File: src/rtl/fm_buffer_read_ctrl_pkg.sv
// Shared types and default sizing for the feature-map read-side controller.
// Width constants below describe the default 8-kernel, 1024-word configuration.
package fm_buffer_read_ctrl_pkg;

    // Bit width needed to index n items, never less than one bit.
    function automatic int clog2_w(input int n);
        return (n > 1) ? $clog2(n) : 1;
    endfunction

    localparam int NUM_KERNELS_DEF = 8;
    localparam int FM_DEPTH_DEF    = 1024;
    localparam int RAM_LAT_DEF     = 2;

    localparam int FM_ADDR_W = clog2_w(FM_DEPTH_DEF);
    localparam int KSEL_W    = clog2_w(NUM_KERNELS_DEF);
    localparam int WADDR_W   = clog2_w(NUM_KERNELS_DEF * FM_DEPTH_DEF);
    localparam int PIXEL_W   = 8;

    typedef enum logic [1:0] {
        ST_IDLE,
        ST_READ,
        ST_DRAIN,
        ST_RELEASE
    } rd_state_e;

endpackage

File: src/rtl/fm_rd_valid_pipe.sv
// Delay line carrying the read-issue valid and last flags alongside the RAM
// read latency plus the output pixel register; DEPTH must be at least 2.
module fm_rd_valid_pipe
    import fm_buffer_read_ctrl_pkg::*;
#(
    parameter int DEPTH = RAM_LAT_DEF + 1
) (
    input  logic clock,
    input  logic clear,
    input  logic vld_i,
    input  logic last_i,
    output logic vld_o,
    output logic last_o
);

    logic [DEPTH-1:0] vld_q;
    logic [DEPTH-1:0] last_q;

    // NOTE: non-blocking assignments let every stage shift from its pre-edge value.
    always_ff @(posedge clock) begin
        if (clear) begin
            vld_q  <= '0;
            last_q <= '0;
        end else begin
            vld_q  <= {vld_q[DEPTH-2:0], vld_i};
            last_q <= {last_q[DEPTH-2:0], last_i};
        end
    end

    assign vld_o  = vld_q[DEPTH-1];
    assign last_o = last_q[DEPTH-1];

endmodule

File: src/rtl/fm_buffer_read_ctrl.sv
// Sweeps every word of every feature-map buffer once buffer_full is raised and
// streams the pixels out. Define FM_RD_PAUSE_EN to add the pause input.
module fm_buffer_read_ctrl
    import fm_buffer_read_ctrl_pkg::*;
#(
    parameter int NUM_KERNELS  = NUM_KERNELS_DEF,
    parameter int FM_DEPTH     = FM_DEPTH_DEF,
    parameter int RAM_LAT      = RAM_LAT_DEF,
    localparam int RD_ADDR_W   = clog2_w(FM_DEPTH),
    localparam int RD_SEL_W    = clog2_w(NUM_KERNELS),
    localparam int RD_WADDR_W  = clog2_w(NUM_KERNELS * FM_DEPTH)
) (
    input  logic                  clock,
    input  logic                  reset,
    input  logic                  buffer_full,
`ifdef FM_RD_PAUSE_EN
    input  logic                  pause,
`endif
    output logic [RD_ADDR_W-1:0]  rdaddress,
    output logic [RD_SEL_W-1:0]   ram_select,
    input  logic [PIXEL_W-1:0]    data_out,
    output logic [RD_WADDR_W-1:0] weight_addr,
    output logic [PIXEL_W-1:0]    feature_pixel,
    output logic                  dval,
    output logic                  last,
    output logic                  buffer_release,
    output logic                  busy
);

    localparam int DRAIN_W = clog2_w(RAM_LAT + 1);
    localparam logic [RD_ADDR_W-1:0] ADDR_MAX  = RD_ADDR_W'(FM_DEPTH - 1);
    localparam logic [RD_SEL_W-1:0]  KSEL_MAX  = RD_SEL_W'(NUM_KERNELS - 1);
    localparam logic [DRAIN_W-1:0]   DRAIN_MAX = DRAIN_W'(RAM_LAT);

    rd_state_e               state_q;
    logic [RD_ADDR_W-1:0]    addr_q;
    logic [RD_SEL_W-1:0]     ksel_q;
    logic [RD_WADDR_W-1:0]   waddr_q;
    logic [DRAIN_W-1:0]      drain_q;
    logic                    release_q;
    logic                    busy_q;
    logic [PIXEL_W-1:0]      pixel_q;
    logic                    issue;
    logic                    issue_last;

    // A read is issued in every READ cycle that is not paused.
`ifdef FM_RD_PAUSE_EN
    assign issue = (state_q == ST_READ) && !pause;
`else
    assign issue = (state_q == ST_READ);
`endif
    assign issue_last = issue && (addr_q == ADDR_MAX) && (ksel_q == KSEL_MAX);

    // NOTE: reset is sampled on the clock edge, so it sits inside the clocked block.
    always_ff @(posedge clock) begin
        if (reset) begin
            state_q   <= ST_IDLE;
            addr_q    <= '0;
            ksel_q    <= '0;
            waddr_q   <= '0;
            drain_q   <= '0;
            release_q <= 1'b0;
            busy_q    <= 1'b0;
        end else begin
            release_q <= 1'b0;
            case (state_q)
                ST_IDLE: begin
                    if (buffer_full) begin
                        state_q <= ST_READ;
                        busy_q  <= 1'b1;
                        addr_q  <= '0;
                        ksel_q  <= '0;
                        waddr_q <= '0;
                    end
                end
                ST_READ: begin
                    if (issue_last) begin
                        state_q <= ST_DRAIN;
                        drain_q <= '0;
                    end else if (issue) begin
                        waddr_q <= waddr_q + 1'b1;
                        if (addr_q == ADDR_MAX) begin
                            addr_q <= '0;
                            ksel_q <= ksel_q + 1'b1;
                        end else begin
                            addr_q <= addr_q + 1'b1;
                        end
                    end
                end
                ST_DRAIN: begin
                    // The last issued word leaves the pixel register RAM_LAT+1 cycles later.
                    if (drain_q == DRAIN_MAX) begin
                        state_q   <= ST_RELEASE;
                        release_q <= 1'b1;
                    end else begin
                        drain_q <= drain_q + 1'b1;
                    end
                end
                ST_RELEASE: begin
                    if (!buffer_full) begin
                        state_q <= ST_IDLE;
                        busy_q  <= 1'b0;
                    end
                end
                default: begin
                    state_q <= ST_IDLE;
                    busy_q  <= 1'b0;
                end
            endcase
        end
    end

    always_ff @(posedge clock) begin
        if (reset) begin
            pixel_q <= '0;
        end else begin
            pixel_q <= data_out;
        end
    end

    fm_rd_valid_pipe #(
        .DEPTH (RAM_LAT + 1)
    ) u_valid_pipe (
        .clock  (clock),
        .clear  (reset),
        .vld_i  (issue),
        .last_i (issue_last),
        .vld_o  (dval),
        .last_o (last)
    );

    assign rdaddress      = addr_q;
    assign ram_select     = ksel_q;
    assign weight_addr    = waddr_q;
    assign feature_pixel  = pixel_q;
    assign buffer_release = release_q;
    assign busy           = busy_q;

endmodule

File: config.mk
export PLATFORM = asap7
export DESIGN_NAME = fm_buffer_read_ctrl
export DESIGN_NICKNAME = d
export VERILOG_FILES = /design/src/rtl/fm_buffer_read_ctrl_pkg.sv /design/src/rtl/fm_rd_valid_pipe.sv /design/src/rtl/fm_buffer_read_ctrl.sv
export SDC_FILE = /design/constraint.sdc
export NUM_CORES = 1
export LEC_CHECK = 0
export BUFFER_PORTS_ARGS = -buffer_cell BUFx2_ASAP7_75t_R
export CORE_ASPECT_RATIO = 1.1
export CORE_MARGIN = 1.5
export CORE_UTILIZATION = 50
export CORNER = TC
export DETAILED_ROUTE_END_ITERATION = 12
export PLACE_DENSITY = 0.78
export SKIP_CTS_REPAIR_TIMING = 1
export SYNTH_ARGS = -nofsm -noshare
export SYNTH_HDL_FRONTEND = slang
export SYNTH_SLANG_ARGS = --single-unit
export TNS_END_PERCENT = 50
File: constraint.sdc
# times in ps, capacitances in fF
create_clock -name clock -period 310 [get_ports clock]
set_clock_uncertainty 5 [all_clocks]
set_input_delay 77.5 -clock clock [delete_from_list [all_inputs] [get_ports clock]]
set_output_delay 77.5 -clock clock [all_outputs]
set_load 2 [all_outputs]
; ---- Word level (Yosys, flattened, before mapping)
; Index checks and enable logic that the tools add are counted.
[classes]
add_sub_neg = 4
n_eq_ne = 13
muxes = 23
bitwise = 1
n_reduce_logical = 12
[ops]
columns = cell, n
row1 = $mux 10, 3
row2 = $mux 13, 2
row3 = $pmux 13 s2, 1
row4 = $pmux 10 s2, 1
row5 = $add 13x1->13 const B, 1
row6 = $mux 2, 6
row7 = $add 10x1->10 const B, 1
row8 = $eq 10x10->1 const B, 1
row9 = $ne 2x2->1 const B, 5
row10 = $mux 3, 3
row11 = $reduce_and 3->1, 3
row12 = $pmux 2 s4, 1
row13 = $reduce_and 4->1, 2
row14 = $eq 2x2->1 const B, 3
row15 = $pmux 3 s2, 1
row16 = $reduce_bool 2->1, 3
row17 = $ne 2x1->1 const B, 2
row18 = $pmux 2 s2, 1
row19 = $add 3x1->3 const B, 1
row20 = $eq 3x3->1 const B, 1
row21 = $mux 1, 3
row22 = $add 2x1->2 const B, 1
row23 = $eq 2x1->1 const B, 1
row24 = $logic_and 1x1->1, 2
row25 = 4 further kinds, 4
[word_totals]
register_bits = 46
in_bits = 11
out_inout_bits = 38
wordCells = 63

; ---- Depth between registers and ports, before layout
; Gate-level depths: netlist of the first run.
[depth]
depth_word = 5
mapped_depth = 7
mapped_depth_nobuf = 6

; ---- Cells and area by module
; From an unflattened synthesis of the first run, not the netlist that was laid out.
[unflattened]
cells_unflattened = 248
area_unflattened_um2 = 31.464
[modules_own_cells]
columns = module, n_inst, cells_per_inst, area_each_um2
row1 = fm_buffer_read_ctrl, 1, 233, 28.927
row2 = fm_rd_valid_pipe, 1, 15, 2.537

; ---- Least setup slack after synthesis of the first run
; No wires, ideal clock.
[synth_timing]
path_kind = reg2reg
from = reg addr_q[4], in the netlist rdaddress[4]
to = reg ksel_q[1], in the netlist ram_select[1]
setup_ps = 20.4
arrival_time_ps = 271.1
required_time_ps = 284.6
setup_slack_ps = 13.5
path_stages_with_launch = 7
path_buffers = 1
path_cell_list = DFFHQNx1 OR5x1 BUFx6f OR4x1 OR4x1 OA211x2 NOR2x2
[synth_between]
elab_chain_cells = 5
elab_cells_between_ends = 6
classes_between = eq/ne (3) / reduce/logical (3)
[synth_lines]
columns = element, line_no
row1 = "start, declared", fm_buffer_read_ctrl.sv:36  ; logic [RD_ADDR_W-1:0] addr_q;
row2 = "start signal, assigned", fm_buffer_read_ctrl.sv:86  ; addr_q <= addr_q + 1'b1;
row3 = $eq 10x10->1 (*), "fm_buffer_read_ctrl.sv:52, fm_buffer_read_ctrl.sv:82"
row4 = $logic_and 1x1->1 (2 in a row), fm_buffer_read_ctrl.sv:52  ; assign issue_last = issue && (addr_q == ADDR_MAX) && (ksel_q == KSEL_MAX);
row5 = $ne 2x2->1 (no source line), n/a
row6 = $reduce_and 4->1 (no source line) (*), n/a
row7 = "end signal, assigned", fm_buffer_read_ctrl.sv:84  ; ksel_q <= ksel_q + 1'b1;
row8 = "end, declared", fm_buffer_read_ctrl.sv:37  ; logic [RD_SEL_W-1:0] ksel_q;
; Mark *: on every way between the ends. The rest lies on a longest branch, timed or not.
; A chain may end at the register's enable or synchronous reset.

; ---- Final worst setup path of the first run
[layout_timing]
from = reg addr_q[1], in the netlist rdaddress[1]
to = reg ksel_q[1], in the netlist ram_select[1]
; Same word-level chain as after synthesis.

==> results.json, run 1 <==
{
  "grt_max_degree": 14,
  "gp_congestion": 0.525,
  "nets": 319,
  "cts_tree": "done",
  "hold_class": "in2reg",
  "postSynthAreaPerCell_um2": 0.126,
  "dp_hpwl_um": 440,
  "postSynthCellCount": 243,
  "yosys_warnings": 1,
  "endpoint_kind": "flop",
  "drv_slew": 0,
  "dr.pass1.iters": 2,
  "ir_drop_mv": 2.34,
  "worstPathRequired_ps": 347,
  "tightestPinTransition_ps": 96.0,
  "syn-num-nets": 254,
  "drive_gt1_frac": 0.395,
  "finalCritPeriodShare": 0.940,
  "area_growth_pct": 22.3,
  "cpLargestDelayFamily": "simple AND/OR/NAND/NOR gates",
  "p_per_area_mw_per_mm2": 8630,
  "routedWlPerCell_um": 1.51,
  "hold_viol": 0,
  "postRouteAntennaNets": 0,
  "synth_top_area_frac": 0.437,
  "ys_seq_area_frac": 0.437,
  "crit_path_max_fanout": 7,
  "synth_area_um2": 30.7,
  "vias_per_cell": 6.09,
  "n_antenna_cell": 0,
  "grt.overflow.total": 0,
  "grt_pass1_wl_um": 909,
  "initial_core_util": 0.525,
  "crit_buf_inv": 0,
  "h-tree-depth": 2,
  "grt_use_m3": 0.114,
  "rows": 29,
  "m4_usage": 0.0241,
  "slowest_stage": "DFFHQNx1",
  "critPathMostFrequentCell": "OR4x1",
  "fin_crit_ps": 291,
  "top_usage_layer": "M2",
  "core_um2": 58.3,
  "path_cells": "OR5x1 > OR4x1 > OR4x1 > OA211x2 > NOR2x2",
  "final_common_cell": "BUFx2",
  "layout.cells.non_filler": 367,
  "drc": 0,
  "clk_pin_slew_worst_paths_ps": 40,
  "synth_area_leaders": "DFFHQNx1, INVx1, OA21x2",
  "startpoint_type": "flop",
  "grt_pass1_vias": 2054,
  "tns_ps": 0,
  "slowest_delay_ps": 67,
  "worst-endpoint-arrival_ps": 329,
  "die-area_um2": 117,
  "whs_ps": 29.7,
  "setup_viol": 0,
  "cts.sinks": 46,
  "maxCapViolCount": 0,
  "grt_usage": 0.0590,
  "dp.cells": 359,
  "cts_buffer_depth": 2,
  "ios": 49,
  "die_y_um": 11.2,
  "synth_top_area_cell": "DFFHQNx1",
  "portBuffers": 48,
  "use_m2": 0.128,
  "layout_common_cells": "BUFx2, DFFHQNx1, INVx1",
  "cts_buffers": 5,
  "drt-initial-drc-count": 33,
  "rsz0062_at_grt": "false",
  "die_w_um": 10.5,
  "clk_latency_ps": 55,
  "routed_wl_um": 554,
  "root_buffer": "BUFx2",
  "worstSetupPathType": "reg2reg",
  "ys_seq_elements": 46,
  "fmax_ghz": 3.43,
  "vias": 2235,
  "synthDistinctLibCells": 30,
  "slew_headroom": 0.700,
  "p_leak_nw": 35.2,
  "status": "finished clean"
}
[final timing paths]
kind | startpoint | to | slack, ps | cells past startpoint
worst max-delay path | rdaddress[1] | ram_select[1] | 19 | 5
worst min-delay path | data_out[4] | feature_pixel[4] | 30 | 2
worst max register to register | rdaddress[1] | ram_select[1] | 19 | 5
worst min register to register | u_valid_pipe.vld_q[0] | u_valid_pipe.vld_q[1] | 39 | 1
[per-layer routing]
layer  routed length (um)  vias up
M1                      -      939
M2                    221     1146
M3                    255      114
M4                     46       36
M5                     30        0
M6                      0        0
M7                      0        -
[synthesized netlist by cell type (all sizes together)]
master  number
OR3         18
NAND2       11
OR2          7
OR5          3
DFFHQN      46
OA21        18
OA211        5
NAND3        1
AO32         1
AO21        15
AO22         1
NOR2        11
AOI21        5
OAI22        1
AOI22        6
BUF          9
INV         45
AOI211       1
AND3         5
OAI21        9
AND2        13
AND4         2
NOR3         2
AO221        1
OR4          6
AND5         1
[where the power goes]
| part | leakage [nW] | internal [W] | switching (W) |
|---|---|---|---|
| logic | 24.2 | 0.0000219 | 0.0000260 |
| registers | 10.2 | 0.000180 | 0.00000296 |
| clock network | 0.853 | 0.0000389 | 0.0000535 |
| total | 35.2 | 0.000241 | 0.0000825 |
[metrics by stage]
step,util,total power (W),setup slack (ps),cell area [um^2]
2_1_floorplan,-,0.000225,13.5,30.7
3_3_place_gp,0.630,0.000239,25.5,36.7
3_5_place_dp,0.630,0.000240,23.9,36.7
4_1_cts,0.643,0.000326,20.0,37.5
5_1_grt,0.643,0.000334,11.8,37.5
6_report,0.643,0.000324,18.6,37.5
[final cells by class]
cell class              instances  area, um^2
multi-input cells             143        14.5
flip-flops and latches         46        13.4
repair buffers                 67        5.16
fillers                       341        20.8
well taps                      58        1.69
clock buffers                   8       0.758
inverters                      45        2.00
[cells by family (layout without fill, tap and decap cells)]
kind of cell,after synthesis,in the layout,synth area share
buf+inv,54,120,0.0903
compound gates,63,63,0.227
simple gates,80,80,0.245
flops,46,46,0.437
[flip-flops by register name, indices dropped and copies added (netlist names)]
name / count
u_valid_pipe.vld_q: 3
state_q: 2
buffer_release: 1
rdaddress: 10
busy: 1
ram_select: 3
feature_pixel: 8
drain_q: 2
u_valid_pipe.last_q: 3
weight_addr: 13
No activity file was read; power rests on OpenSTA's default activity.
==> run 2, diff against run 1 <==
BUFFER_PORTS_ARGS = unset   (was -buffer_cell BUFx2_ASAP7_75t_R)
DONT_BUFFER_PORTS = 1   (was unset)
PLACE_DENSITY = 0.7   (was 0.78)
==> results.json, run 2 (synthesized netlist as in run 1, its figures left out) <==
{
  "layout_common_cells": "DFFHQNx1, INVx1, BUFx3",
  "endpoint_kind": "flop",
  "min_to": "feature_pixel[2]",
  "m2_length_um": 218,
  "h-tree-depth": 2,
  "worst-endpoint-arrival_ps": 323,
  "crit_path_max_fanout": 8,
  "drc": 0,
  "cpLargestDelayFamily": "simple AND/OR/NAND/NOR gates",
  "vias": 2056,
  "hold_viol": 0,
  "clk_latency_ps": 58,
  "cts_buffers": 5,
  "fin_crit_ps": 287,
  "hold_class": "in2reg",
  "dp_hpwl_um": 449,
  "vias_per_cell": 6.43,
  "crit_buf_inv": 1,
  "cts_buffer_depth": 2,
  "drive_gt1_frac": 0.286,
  "die-area_um2": 117,
  "startpoint_type": "flop",
  "slew_headroom": 0.706,
  "seqPwrFrac": 0.502,
  "largest_reg_flops": 13,
  "ff2ff_path_depth": 6,
  "dr.pass1.iters": 4,
  "rr_startpoint": "rdaddress[7]",
  "final_common_cell": "DFFHQNx1",
  "finalCritPeriodShare": 0.924,
  "fillerInstances": 324,
  "tns_ps": 0,
  "fmax_ghz": 3.49,
  "area_growth_pct": 12.9,
  "initial_core_util": 0.525,
  "drv_slew": 0,
  "nets": 272,
  "hp-start": "data_out[2]",
  "postRouteAntennaNets": 0,
  "final_util": 0.593,
  "clk_pin_slew_worst_paths_ps": 45,
  "p_per_area_mw_per_mm2": 10600,
  "maxCapViolCount": 0,
  "slowest_delay_ps": 76,
  "grt_pass1_wl_um": 911,
  "m3_length_um": 252,
  "rows": 29,
  "intPower_w": 0.000279,
  "ios": 49,
  "multiInputGateArea_um2": 14.5,
  "switching_share": 0.237,
  "ir_drop_mv": 3.18,
  "worstSetupPathType": "reg2reg",
  "p_comb_frac": 0.111,
  "switchingPower_w": 0.0000867,
  "grt_usage": 0.0596,
  "grt_max_degree": 16,
  "grt_pass1_vias": 1956,
  "status": "finished clean",
  "worstPathRequired_ps": 347,
  "die_w_um": 10.5,
  "routed_wl_um": 556,
  "cts_tree": "done",
  "whs_path_depth": 1,
  "drt-initial-drc-count": 53,
  "tightestPinTransition_ps": 94.0,
  "portBuffers": 0,
  "slowest_stage": "DFFHQNx1",
  "rsz0062_at_grt": "false",
  "grt.overflow.total": 0,
  "reg2reg_slack_ps": 23,
  "reg2reg_to": "weight_addr[9]",
  "ff_latch_area_um2": 13.4,
  "die_y_um": 11.2,
  "core_um2": 58.3,
  "n_antenna_cell": 0,
  "cts.sinks": 46,
  "setup_viol": 0,
  "p_clk_frac": 0.387,
  "routedWlPerCell_um": 1.74,
  "p_leak_nw": 31.2,
  "gp_congestion": 0.524,
  "root_buffer": "BUFx2",
  "wl_m4_um": 52,
  "path_cells": "OR3x1 > OR4x1 > OAI21x1 > BUFx3 > AOI22x1 > OAI21x1",
  "critPathMostFrequentCell": "OAI21x1"
}
## run 2: changes by cell type in the layout (fill, tap and decap cells not counted)
cell,delta
BUFx2,-48
BUFx24,+2
BUFx10,-1
BUFx4f,-1
INVx3,+1
## run 2: layout make-up
cell class	count	area share
Timing Repair Buffer	20	0.0501
Multi-Input combinational cell	143	0.418
Tap cell	58	0.0488
Clock inverter	1	0.00211
Clock buffer	7	0.0358
Sequential cell	46	0.387
Inverter	45	0.0577
## run 2: worst max path at each step
stage | cells after the start | slack (ps) | start | endpoint
floorplan | 6 | 14 | rdaddress[4] | ram_select[1]
global placement | 6 | 29 | rdaddress[1] | rdaddress[1]
detailed placement | 6 | 26 | rdaddress[1] | rdaddress[1]
CTS | 6 | 24 | rdaddress[7] | weight_addr[9]
global route | 6 | 11 | rdaddress[7] | weight_addr[9]
finish | 6 | 23 | rdaddress[7] | weight_addr[9]
## run 2: power groups by stage
stage | clock (W) | sequential (W) | combinational [W]
6_report | 0.000141 | 0.000183 | 0.0000407
5_1_grt | 0.000148 | 0.000184 | 0.0000430
4_1_cts | 0.000143 | 0.000183 | 0.0000401
3_5_place_dp | 0 | 0.000191 | 0.0000400
3_3_place_gp | 0 | 0.000191 | 0.0000399
2_1_floorplan | 0 | 0.000192 | 0.0000331
## run 2: metrics by stage
step	power (W)	cell area, um^2	hold WS [ps]	std cells	setup slack, ps
finish	0.000365	34.6	8.14	320	23.4
floorplan	0.000225	30.7	43.9	243	13.5
global placement	0.000231	33.2	42.9	311	28.7
CTS	0.000367	34.6	-1.61	319	23.9
global route	0.000375	34.6	2.39	320	10.9
detailed placement	0.000231	33.2	43.3	311	25.7
## run 2: per-layer routing
metal / up-vias / global-route usage / part of all wire
M1: 845 / - / -
M6: 0 / 0 / 0
M5: 0 / 0.0232 / 0.059
M2: 1052 / 0.128 / 0.39
M7: - / 0 / 0
M3: 124 / 0.115 / 0.45
M4: 35 / 0.0255 / 0.094
==> run 3, diff against run 2 <==
SETUP_SLACK_MARGIN = 40.0   (was unset)
==> results.json, run 3 (synthesized netlist as in run 1, its figures left out) <==
{
  "clk_pin_slew_worst_paths_ps": 48,
  "fillerInstances": 329,
  "gp_congestion": 0.529,
  "layout_common_cells": "DFFHQNx1, INVx1, BUFx3",
  "p_per_area_mw_per_mm2": 10300,
  "finalCritPeriodShare": 0.922,
  "setup_viol": 0,
  "grt_pass1_vias": 1949,
  "grt_max_degree": 17,
  "reg2reg_slack_ps": 24,
  "drt-initial-drc-count": 47,
  "m3_length_um": 275,
  "drc": 0,
  "n_antenna_cell": 0,
  "rsz0062_at_grt": "true",
  "cts_buffer_depth": 2,
  "root_buffer": "BUFx2",
  "grt_usage": 0.0611,
  "portBuffers": 0,
  "endpoint": "rdaddress[8]",
  "startpoint_type": "flop",
  "slew_headroom": 0.756,
  "drive_gt1_frac": 0.344,
  "worstPathRequired_ps": 347,
  "rr_startpoint": "state_q[0]",
  "largest_reg_flops": 13,
  "worst-endpoint-arrival_ps": 323,
  "path_cells": "OR3x1 > OR4x1 > OAI21x1 > BUFx6f > NAND2x2 > AOI22x1",
  "hold_class": "in2reg",
  "m2_length_um": 243,
  "worstSetupPathType": "reg2reg",
  "slowest_stage": "DFFHQNx1",
  "ir_drop_mv": 2.84,
  "core_um2": 58.3,
  "die_y_um": 11.2,
  "ff2ff_path_depth": 6,
  "rows": 29,
  "postRouteAntennaNets": 0,
  "vias": 2216,
  "reg2reg_to": "rdaddress[8]",
  "cts_tree": "done",
  "h-tree-depth": 2,
  "vias_per_cell": 6.58,
  "routedWlPerCell_um": 1.78,
  "ff_latch_area_um2": 13.4,
  "highest_layer": "M5",
  "grt_pass1_wl_um": 933,
  "initial_core_util": 0.525,
  "nets": 289,
  "multiInputGateArea_um2": 14.7,
  "critical_path.startpoint": "state_q[0]",
  "dp_hpwl_um": 445,
  "tightestPinTransition_ps": 78.2,
  "final_common_cell": "DFFHQNx1",
  "hold_viol": 0,
  "p_leak_nw": 34.7,
  "cts.sinks": 46,
  "fmax_ghz": 3.50,
  "tns_ps": 0,
  "maxCapViolCount": 0,
  "die-area_um2": 117,
  "wl_m4_um": 58,
  "dr.pass1.iters": 2,
  "crit_path_max_fanout": 6,
  "clk_latency_ps": 59,
  "status": "finished clean",
  "endpoint_kind": "flop",
  "slowest_delay_ps": 68,
  "ios": 49,
  "whs_ps": 6.13,
  "die_w_um": 10.5,
  "drv_slew": 0,
  "cts_buffers": 5,
  "fin_crit_ps": 286,
  "area_growth_pct": 19.8,
  "grt.overflow.total": 0,
  "routed_wl_um": 601
}
## run 3: worst max-delay path: cells and delay by family, from the launching register on
family | cells | cell delay (ps)
simple gates | 3 | 107
flops | 1 | 68
compound gates | 2 | 62
buf+inv | 1 | 27
## run 3: routing by layer
layer  GRT usage  up-vias
M7             0        -
M6             0        0
M5        0.0189        0
M4        0.0255       29
M3         0.115      134
M2         0.138     1172
M1             -      881
## run 3: per-stage QoR
step | total power (W) | instances | utilization | setup slack [ps] | area, um^2
5_1_grt | 0.000385 | 337 | 0.630 | 19.6 | 36.7
3_3_place_gp | 0.000230 | 309 | 0.567 | 27.7 | 33.1
2_1_floorplan | 0.000226 | 243 | - | 13.6 | 30.7
6_report | 0.000377 | 337 | 0.630 | 24.3 | 36.7
3_5_place_dp | 0.000230 | 309 | 0.567 | 25.5 | 33.1
4_1_cts | 0.000370 | 317 | 0.593 | 14.3 | 34.6
## run 3: worst min-delay path by stage
stage	from	endpoint	depth (start not counted)
floorplan	u_valid_pipe.last_q[0]	u_valid_pipe.last_q[1]	1
global placement	u_valid_pipe.vld_q[0]	u_valid_pipe.vld_q[1]	1
detailed placement	u_valid_pipe.last_q[0]	u_valid_pipe.last_q[1]	1
CTS	reset	u_valid_pipe.vld_q[2]	1
global route	data_out[6]	feature_pixel[6]	1
finish	data_out[6]	feature_pixel[6]	1
## run 3: cell type report
type	instances	share of cell area
clock inverter	1	0.00873
timing repair buffer	36	0.0917
inverter	45	0.0548
tap	58	0.0460
clock buffer	7	0.0337
sequential	46	0.365
multi-input combinational	144	0.400
## run 3: power by group
group          total [W]  switching (W)  internal (W)  leakage [nW]
clock network   0.000147      0.0000638     0.0000828          1.92
registers       0.000184     0.00000337      0.000180          10.2
logic          0.0000463      0.0000253     0.0000211          22.6
